### config.mk
export PLATFORM = ihp-sg13g2
export DESIGN_NAME = multicycle_processor
export DESIGN_NICKNAME = d
export VERILOG_FILES = /design/src/rtl/multicycle_processor.sv
export SDC_FILE = /design/constraint.sdc
export NUM_CORES = 1
export LEC_CHECK = 0
export ABC_AREA = 1
export BUFFER_PORTS_ARGS = -buffer_cell sg13g2_buf_2
export CORE_ASPECT_RATIO = 0.7
export CORE_UTILIZATION = 50
export CTS_CLUSTER_DIAMETER = 40
export DETAILED_ROUTE_END_ITERATION = 7
export PLACE_DENSITY_LB_ADDON = 0.1
export SYNTH_ARGS = -nofsm -noshare
export SYNTH_HDL_FRONTEND = slang
export SYNTH_SLANG_ARGS = --single-unit
export TNS_END_PERCENT = 30
### constraint.sdc
create_clock -name Clock -period 7.1 [get_ports Clock]
set_input_delay 0.355 -clock Clock [delete_from_list [all_inputs] [get_ports Clock]]
set_output_delay 0.355 -clock Clock [all_outputs]
set_load 0.05 [all_outputs]
### src/rtl/multicycle_processor.sv
// Multicycle processor: eight-register file, shared bus, A/G ALU staging and a four-step
// T0..T3 sequencer executing mv, mvi, add, sub, and, mvnz and NOP instructions.
module multicycle_processor #(
    parameter int N = 16
) (
    input  logic         Clock,
    input  logic         Resetn,
    input  logic         Run,
    input  logic [N-1:0] DIN,
    output logic         Done,
    output logic         Busy,
    output logic [N-1:0] BusWires,
    output logic [N-1:0] R0,
    output logic [N-1:0] R1,
    output logic [8:0]   IR,
    output logic         Z,
    output logic [1:0]   Tstep
);

    typedef enum logic [1:0] {T0 = 2'b00, T1 = 2'b01, T2 = 2'b10, T3 = 2'b11} step_e;

    step_e        state_q, state_d;
    logic [N-1:0] r_q [8];
    logic [N-1:0] a_q, g_q, g_d;
    logic [8:0]   ir_q;
    logic         z_q, z_d;

    logic [7:0]   r_in, r_out, x_oh, y_oh;
    logic         din_out, g_out, ir_in, a_in, g_in, done_c;
    logic [2:0]   opcode, x, y;
    logic         is_alu;

    assign opcode = ir_q[8:6];
    assign x      = ir_q[5:3];
    assign y      = ir_q[2:0];
    assign x_oh   = 8'b1 << x;
    assign y_oh   = 8'b1 << y;
    assign is_alu = opcode inside {3'b010, 3'b011, 3'b100};

    always_ff @(posedge Clock or negedge Resetn) begin
        if (!Resetn) state_q <= T0;
        else         state_q <= state_d;
    end

    always_comb begin
        state_d = state_q;
        case (state_q)
            T0: if (Run) state_d = T1;
            T1: state_d = is_alu ? T2 : T0;
            T2: state_d = T3;
            T3: state_d = T0;
            default: state_d = T0;
        endcase
    end

    always_comb begin
        r_in    = '0;
        r_out   = '0;
        din_out = 1'b0;
        g_out   = 1'b0;
        ir_in   = 1'b0;
        a_in    = 1'b0;
        g_in    = 1'b0;
        done_c  = 1'b0;
        case (state_q)
            T0: ir_in = Run;
            T1: begin
                case (opcode)
                    3'b000: begin r_out = y_oh; r_in = x_oh; done_c = 1'b1; end
                    3'b001: begin din_out = 1'b1; r_in = x_oh; done_c = 1'b1; end
                    3'b010, 3'b011, 3'b100: begin r_out = x_oh; a_in = 1'b1; end
                    3'b101: begin
                        r_out  = y_oh;
                        r_in   = z_q ? 8'b0 : x_oh;
                        done_c = 1'b1;
                    end
                    default: done_c = 1'b1;
                endcase
            end
            T2: begin r_out = y_oh; g_in = 1'b1; end
            T3: begin g_out = 1'b1; r_in = x_oh; done_c = 1'b1; end
            default: ;
        endcase
    end

    always_comb begin
        BusWires = '0;
        if (|r_out) begin
            for (int unsigned i = 0; i < 8; i++)
                if (r_out[i]) BusWires = r_q[i[2:0]];
        end else if (din_out) begin
            BusWires = DIN;
        end else if (g_out) begin
            BusWires = g_q;
        end
    end

    always_comb begin
        case (opcode)
            3'b010:  g_d = a_q + BusWires;
            3'b011:  g_d = a_q - BusWires;
            default: g_d = a_q & BusWires;
        endcase
        z_d = (g_d == '0);
    end

    always_ff @(posedge Clock or negedge Resetn) begin
        if (!Resetn) begin
            for (int unsigned i = 0; i < 8; i++) r_q[i[2:0]] <= '0;
            a_q  <= '0;
            g_q  <= '0;
            ir_q <= '0;
            z_q  <= 1'b0;
        end else begin
            if (ir_in) ir_q <= DIN[8:0];
            if (a_in)  a_q  <= BusWires;
            if (g_in) begin
                g_q <= g_d;
                z_q <= z_d;
            end
            for (int unsigned i = 0; i < 8; i++)
                if (r_in[i]) r_q[i[2:0]] <= BusWires;
        end
    end

    assign R0    = r_q[0];
    assign R1    = r_q[1];
    assign IR    = ir_q;
    assign Z     = z_q;
    assign Tstep = state_q;
    assign Done  = done_c;
    assign Busy  = (state_q != T0);

endmodule
==> results of run 1 <==
==> per-layer routing <==
metal,part of all wire,track usage,vias to the layer above
Metal1,-,-,4014
Metal2,0.46,0.224,3679
Metal3,0.51,0.190,145
Metal4,0.028,0.00183,4
Metal5,0.0014,0,-
==> final timing paths <==
check                             from  endpoint  slack [ps]
worst min-delay path            DIN[2]     IR[2]         180
max in group asynchronous       Resetn     R1[2]        5370
worst max-delay path             IR[8]         Z        2960
worst max register to register   IR[8]         Z        2960
worst min register to register  g_q[0]    g_q[0]         290
min in group asynchronous       Resetn     R1[9]         210
==> worst max-delay path: cells and delay by family, from the launching register on <==
kind	cells	cell delay [ps]
DFF	1	240
AOI/OAI and AO/OA	3	350
xor gates and xnor gates	2	250
and+or+nand+nor	26	2570
buffers and inverters	5	590
==> state kept, by name, indices dropped and copies added, names as in the netlist <==
register	cells
Z	1
g_q	16
R1	16
a_q	16
r_q	96
Tstep	2
IR	9
R0	16
==> metrics by stage <==
step	util	hold WS, ps	setup slack (ps)	std cells
after floorplan	-	267	3630	1101
after global placement	0.524	281	3080	1183
after detailed placement	0.524	285	3040	1183
after CTS	0.572	139	3000	1244
after global routing	0.572	151	2550	1244
final	0.572	179	2960	1244
==> logic make-up (layout without fill, tap and decap cells) <==
kind of cell | count (synthesis) | after routing | share of synthesized area
and+or+nand+nor | 481 | 481 | 0.237
muxes | 22 | 22 | 0.0239
DFF | 172 | 172 | 0.506
buffers and inverters | 174 | 317 | 0.0784
xor gates and xnor gates | 23 | 23 | 0.0200
AOI/OAI and AO/OA | 229 | 229 | 0.135
==> final cells by class <==
class | count | area [um^2] | share of cell area
Clock buffer | 49 | 1500 | 0.0798
Timing Repair Buffer | 182 | 1470 | 0.0778
Sequential cell | 172 | 8430 | 0.447
Multi-Input combinational cell | 755 | 6940 | 0.368
Clock inverter | 12 | 65.3 | 0.00347
Inverter | 74 | 441 | 0.0234
==> cells in the final DEF, fill, tap and decap left out, drive strengths merged <==
cell type / count
nor2: 182
nand4: 15
nand2: 150
xor2: 9
buf: 231
nor3: 17
xnor2: 14
and2: 7
nand3: 31
mux2: 22
o21ai: 21
a221oi: 22
nand2b: 10
and3: 1
inv: 86
nor4: 2
a21o: 4
dfrbpq: 172
or2: 7
a21oi: 165
a22oi: 17
nor2b: 58
nand3b: 1
==> metrics.txt, run 1 <==
crit path max fanout=8; max-fanout violation count=1; max_cap viols=0; clk sinks=172; drt pass-1 iters=4; Post-CTS Setup Bufs=0; DR iter-0 viols=between 400 and 500; Die W=between 200 and 300 um; yosys warns=1; clk_skew=around 12 ps; CP max stage cell=nand3_1; via count of the first global-routing pass=8,165; port bufs=80; post-CTS sizing=0; antenna violation net count after detailed routing=0; Slew Limit Headroom=0.807; Via Count=7,842; status=complete, but fails checks; initial antenna violation count=0; Metal4 routed WL=1050 um; Root Buffer=buf_8; Clock Path Buffers=3; CTS Buf Count=49; total track usage=0.103; Hold Path Depth=3; post-synth net total=1,120; Final Cycle Share=0.583; Placement Cell Area=between 0.015 and 0.02 mm^2; Yosys reg bits=between 150 and 200; num rows=40; Main synth FF type=dfrbpq_1; number of hold violations in the final report=0; first-pass GRT wire length=57,000 um; grt ovf=0; ant diodes=0; final wirelength=approximately 37,000 um; Clk Latency, worst-skew pair=370 ps; Max stage delay on crit path=390 ps; die area=~0.048 mm^2; most used cell, CP=nand2_1; CP Class=reg -> reg; pin count of the biggest net entering global routing=17; core area=approximately 0.033 mm^2; area leader, netlist=dfrbpq_1; H-tree depth=5; arrival time worst endpoint=between 4000 and 5000 ps; Crit. End Element=flip-flop; Reg clk slew, reported paths=around 30 ps; Post-synth top cells=nor2_1 (176), dfrbpq_1 (172), a21oi_1 (164); RSZ-0062 raised after global routing=false; via-per-instance ratio=around 6.3; CTS tree=built; nets@finish=around 1,300; DRC=0; worst hold-check path type=in -> reg; Die Ht=188 um; Metal3 WL=between 15,000 and 20,000 um; Period minus WS final=4140 ps; post-synth cell types=35; top cell type's share of synthesized area=0.506; Slew @ Worst Pin=between 400 and 500 ps; fin. max-slew vios=0; drt wl/cell=just under 30 um; Fillers=approximately 1,800; Metal2 wire length=about 17,000 um; DPL Wire Length=approximately 28,000 um; synthesized instance count=about 1,100; sequential fraction of the synthesis area=0.506; R2R depth=36; Final GP Congestion=0.515; fmax=between 0.2 and 0.25 GHz; share of layout cells above drive strength 1=0.144; num ports=between 80 and 90; failing checks=max-fanout violations; area growth from synthesis to layout=13.0%; cell area after synthesis=0.0167 mm^2; CTS Hold Bufs=0; synth top area cells=dfrbpq_1 (51%), a21oi_1 (8.9%), nor2_1 (7.7%), nand2_1 (5.4%), buf_1 (3.7%); setup TNS=0 ps; Avg Inst Size Synth=~15 um^2; # Taps=0; type of origin of the critical path=flip-flop; top-count cell post-synth=nor2_1; finished layout cell area=0.0188 mm^2; WP data required=approximately 7400 ps; Initial Util=0.506; Finish-stage setup viols=0
Power of run 1 is not shown: default switching activity piles up to over one toggle a cycle in this logic, so the estimate is an artifact.
==> inputs of run 2 (changes only) <==
==> constraint.sdc (replaced) <==
create_clock -name Clock -period 4.2 [get_ports Clock]
set_input_delay 0.21 -clock Clock [delete_from_list [all_inputs] [get_ports Clock]]
set_output_delay 0.21 -clock Clock [all_outputs]
set_load 0.05 [all_outputs]
==> run 2 against run 1 <==
  * The flow still finishes with violations (max-fanout violations)
  * First-iteration DRC count is 4.8% higher
  * Non-clock buffer count is 8 higher
  * Worst setup slack worse by 2500 ps
  * Wire length is 0.19% lower
  * Sequential share of layout area is 0.18 points lower
  * Largest cell class unchanged
  * Critical path depth is 1 higher
  * Final cell count is 0.64% higher
  * Flip-flop and latch count stayed put
  * Clock skew is 2.4 ps lower
  * Die area stayed put
  * Register-to-register slack worse by 2500 ps
==> metrics.txt, run 2 (same netlist as run 1, synthesis figures left out) <==
status=complete, but fails checks; failing checks=max-fanout violations; CP delay by family, top=simple AND/OR/NAND/NOR gates; number of hold violations in the final report=0 (unchanged); total track usage=0.102 (-0.000883); via-per-instance ratio=6.25 (-0.87%); CTS Buf Count=49 (unchanged); CP max stage cell=dfrbpq_1; Clock Path Buffers=3 (unchanged); fin. max-slew vios=0 (unchanged); port bufs=80 (unchanged); drt pass-1 iters=4 (unchanged); Clk Latency, worst-skew pair=380 ps (about the same); # Taps=0 (unchanged); fmax=0.265 GHz (+9.8%); Crit. End Element=flip-flop; Slew @ Worst Pin=477 ps (-7.24 ps); nets@finish=1,261 (+0.64%); Finish-stage setup viols=0 (unchanged); Hold Startpoint=DIN[2]; final wirelength=36,900 um (-0.19%); num ports=81 (unchanged); Die Ht=188 um (unchanged); Worst Hold End=IR[2]; worst hold-check path type=in -> reg; Via Count=7,824 (-0.23%); area growth from synthesis to layout=13.5%; arrival time worst endpoint=4020 ps (-370 ps); DR iter-0 viols=507 (+4.8%); Slew Limit Headroom=0.810 (+0.00289); DRC=0 (unchanged); Reg clk slew, reported paths=30 ps (about the same); Final Cycle Share=0.898 (+0.315); die area=0.0475 mm^2 (unchanged); CP Class=reg -> reg; Metal3 WL=18,100 um (-3.3%); Period minus WS final=3770 ps (-368 ps); reg-to-reg endpoint=Z; setup TNS=0 ps (unchanged); Hold Path Depth=3 (unchanged); finished layout cell area=0.0189 mm^2 (+0.39%); Max stage delay on crit path=240 ps (-150 ps); max_cap viols=0 (unchanged); Initial Util=0.506 (unchanged); commonest non-fill, non-tap cell in the layout=nor2_1; Final GP Congestion=0.507 (-1.7%); Fillers=1,812 (-0.49%); clk sinks=172 (unchanged); DPL Wire Length=28,600 um (+0.87%); type of origin of the critical path=flip-flop; drt wl/cell=29.5 um (-0.83%); H-tree depth=5 (unchanged); WP data required=4450 ps (-2900 ps); ant diodes=0 (unchanged); Metal2 wire length=17,800 um (+3.7%); flop-to-flop setup slack=430 ps (-2530 ps); Placement Cell Area=0.0173 mm^2 (+0.25%); via count of the first global-routing pass=8,086 (-0.97%); R2R depth=37 (+2.8%); CTS Hold Bufs=0 (unchanged); clk_skew=9.66 ps (-2.37 ps); core area=0.0329 mm^2 (unchanged); Metal4 routed WL=1020 um (-2.6%); antenna violation net count after detailed routing=0 (unchanged); max FFs per register=96 (unchanged); num rows=40 (unchanged); most used cell, CP=nand2_1; Die W=253 um (unchanged); initial antenna violation count=0 (unchanged); FF-to-FF Start=IR[8]; grt ovf=0 (unchanged); most frequent cells in the layout=nor2_1 (176), dfrbpq_1 (172), a21oi_1 (164); worst path bufs/invs=8 (+3); crit path max fanout=8 (unchanged); share of layout cells above drive strength 1=0.144 (about the same); Root Buffer=buf_8; first-pass GRT wire length=56,100 um (-1.6%); pin count of the biggest net entering global routing=17 (unchanged); CTS tree=built; RSZ-0062 raised after global routing=false; max-fanout violation count=1 (unchanged)
run 2: per-layer routing:
layer,part of all wire,track usage
Metal2,0.48,0.231
Metal5,0,0
Metal4,0.028,0
Metal3,0.49,0.183
run 2: final cells by class:
type	instances	area (um^2)	share of cell area
clock inverter	12	65.3	0.00345
sequential	172	8430	0.446
clock buffer	49	1500	0.0795
inverter	74	441	0.0233
multi-input combinational	755	6940	0.367
timing repair buffer	190	1540	0.0814
run 2: repair_timing:
item / 4_1_cts / 5_1_grt
setup buffers: 0 / 2
gates resized for setup: 0 / 0
endpoints found under the setup margin: 0 / 3
run 2: worst min-delay path, delay by kind of cell:
kind,cells,cell delay (ps)
buffers and inverters,1,70
AOI/OAI and AO/OA,1,30
and+or+nand+nor,1,60
run 2: worst max-delay path by stage:
| stage | start | end | slack [ps] | cells past startpoint |
|---|---|---|---|---|
| after global placement | IR[8] | Z | 420 | 37 |
| final | IR[8] | Z | 430 | 37 |
| after global routing | IR[8] | Z | 70 | 37 |
| after floorplan | IR[8] | Z | 730 | 38 |
| after CTS | IR[8] | Z | 310 | 37 |
| after detailed placement | IR[8] | Z | 360 | 37 |
run 2: metrics by stage:
| stage | setup WS (ps) | utilization | hold slack (ps) | std cells |
|---|---|---|---|---|
| after floorplan | 726 | - | 267 | 1101 |
| after global placement | 420 | 0.525 | 282 | 1189 |
| after detailed placement | 361 | 0.525 | 284 | 1189 |
| after CTS | 307 | 0.573 | 0.284 | 1250 |
| after global routing | 74.3 | 0.574 | 0.820 | 1252 |
| final | 429 | 0.574 | 35.5 | 1252 |
Power of run 2 is left out for the same reason.
==> inputs of run 3 (changes only) <==
--- a/config.mk
+++ b/config.mk
@@ -8,7 +8,7 @@
 export ABC_AREA = 1
 export BUFFER_PORTS_ARGS = -buffer_cell sg13g2_buf_2
 export CORE_ASPECT_RATIO = 0.7
-export CORE_UTILIZATION = 50
+export CORE_UTILIZATION = 60
 export CTS_CLUSTER_DIAMETER = 40
 export DETAILED_ROUTE_END_ITERATION = 7
 export PLACE_DENSITY_LB_ADDON = 0.1
==> run 3 against run 2 <==
  * The flow still finishes with violations (max-fanout violations)
  * Critical endpoint unchanged
  * Global-route usage up 1.6 points
  * Wire length down 1.9%
  * Largest cell class unchanged
  * Hold slack better by 5.1 ps
  * Core utilization up 13 points
  * Critical path depth down 4
  * Flip-flop and latch count unchanged
  * Critical path type unchanged
==> metrics.txt, run 3 (same netlist as run 1, synthesis figures left out) <==
Period minus WS final=3810 ps (+36.5 ps); Reg clk slew, reported paths=30 ps (about the same); Metal4 routed WL=1330 um (+31%); antenna violation net count after detailed routing=0 (unchanged); fmax=0.263 GHz (-0.96%); max-fanout violation count=1 (unchanged); Critical Path Source=IR[8]; Die Ht=174 um (-7.1%); die area=0.0409 mm^2 (-14%); hold_ws=40.6 ps (+5.11 ps); fin. max-slew vios=0 (unchanged); first-pass GRT wire length=56,700 um (+0.94%); CP max stage cell=nand3_1; max_cap viols=0 (unchanged); grt ovf=0 (unchanged); DPL Wire Length=27,500 um (-3.8%); drt pass-1 iters=4 (unchanged); clk_skew=9.29 ps (-0.372 ps); status=complete, but fails checks; num ports=81 (unchanged); FF-to-FF Start=IR[8]; RSZ-0062 raised after global routing=false; Root Buffer=buf_8; share of layout cells above drive strength 1=0.147 (+0.00284); Slew @ Worst Pin=593 ps (+116 ps); Die W=234 um (-7.5%); failing checks=max-fanout violations; via-per-instance ratio=6.36 (+1.9%); CTS tree=built; port bufs=80 (unchanged); Clk Latency, worst-skew pair=370 ps (about the same); Via Count=7,988 (+2.1%); number of hold violations in the final report=0 (unchanged); Hold Startpoint=DIN[1]; core area=0.0270 mm^2 (-18%); Crit. End Element=flip-flop; flop-to-flop setup slack=390 ps (-40 ps); total track usage=0.118 (+0.0159); clk sinks=172 (unchanged); area growth from synthesis to layout=13.7%; Clock Path Buffers=3 (unchanged); Max stage delay on crit path=300 ps (+60 ps); # Taps=0 (unchanged); setup TNS=0 ps (unchanged); fin util=0.701 (+0.127); Finish-stage setup viols=0 (unchanged); pin count of the biggest net entering global routing=17 (unchanged); initial antenna violation count=0 (unchanged); via count of the first global-routing pass=8,182 (+1.2%); type of origin of the critical path=flip-flop; H-tree depth=5 (unchanged); most frequent cells in the layout=nor2_1 (176), dfrbpq_1 (172), a21oi_1 (164); Final Cycle Share=0.906 (+0.00868); CP Class=reg -> reg; WP data required=4440 ps (about the same); Final GP Congestion=0.501 (-1.1%); Metal2 wire length=17,600 um (-1.3%); commonest non-fill, non-tap cell in the layout=nor2_1; crit path max fanout=8 (unchanged); CTS Buf Count=49 (unchanged); num rows=36 (-10%); Slew Limit Headroom=0.764 (-0.0461); most used cell, CP=nand2_1; DRC=0 (unchanged); DR iter-0 viols=434 (-14%); final wirelength=36,200 um (-1.9%); max FFs per register=96 (unchanged); nets@finish=1,264 (+0.24%); worst hold-check path type=in -> reg; Metal3 WL=17,200 um (-4.6%); drt wl/cell=28.8 um (-2.1%); ant diodes=0 (unchanged); Initial Util=0.616 (+0.111); arrival time worst endpoint=4050 ps (+30 ps)
run 3: final cells by class:
cell class,count,area [um^2]
clock buffer,49,1500
clock inverter,12,65.3
fill,1307,8090
inverter,74,441
multi-input combinational,755,6940
sequential,172,8430
timing repair buffer,193,1580
run 3: layer usage:
layer   vias up  track usage  part of all wire
Metal1     4034            -                 -
Metal2     3730        0.274              0.49
Metal3      221        0.204              0.48
Metal4        3      0.00181             0.037
Metal5        -            0           0.00097
run 3: worst paths after layout:
kind / endpoint / cells past startpoint
min reg2reg: r_q[22] / 2
min in group asynchronous: a_q[12] / 1
max reg2reg: Z / 33
max in group asynchronous: r_q[51] / 6
min: IR[1] / 3
max: Z / 33
run 3: per-stage QoR:
stage | area [um^2] | setup slack, ps | std cells
2_1_floorplan | 16700 | 726 | 1101
3_3_place_gp | 17300 | 414 | 1185
3_5_place_dp | 17300 | 306 | 1185
4_1_cts | 18900 | 259 | 1246
5_1_grt | 19000 | 2.24 | 1255
6_report | 19000 | 393 | 1255
run 3: timing repair:
item                                    in CTS  in global routing
endpoints found under the setup margin       0                  4
resized for setup                            0                  1
hold buffers                                 0                  0
endpoints found under the hold margin        0                  0
setup buffers                                0                  9
run 3: worst max-delay path, delay by kind of cell, from the launching register on:
kind                      cells  cell delay, ps
xor gates and xnor gates      2             300
buffers and inverters         5             460
and+or+nand+nor              22            2150
DFF                           1             250
AOI/OAI and AO/OA             4             550
Power of run 3 is left out for the same reason.
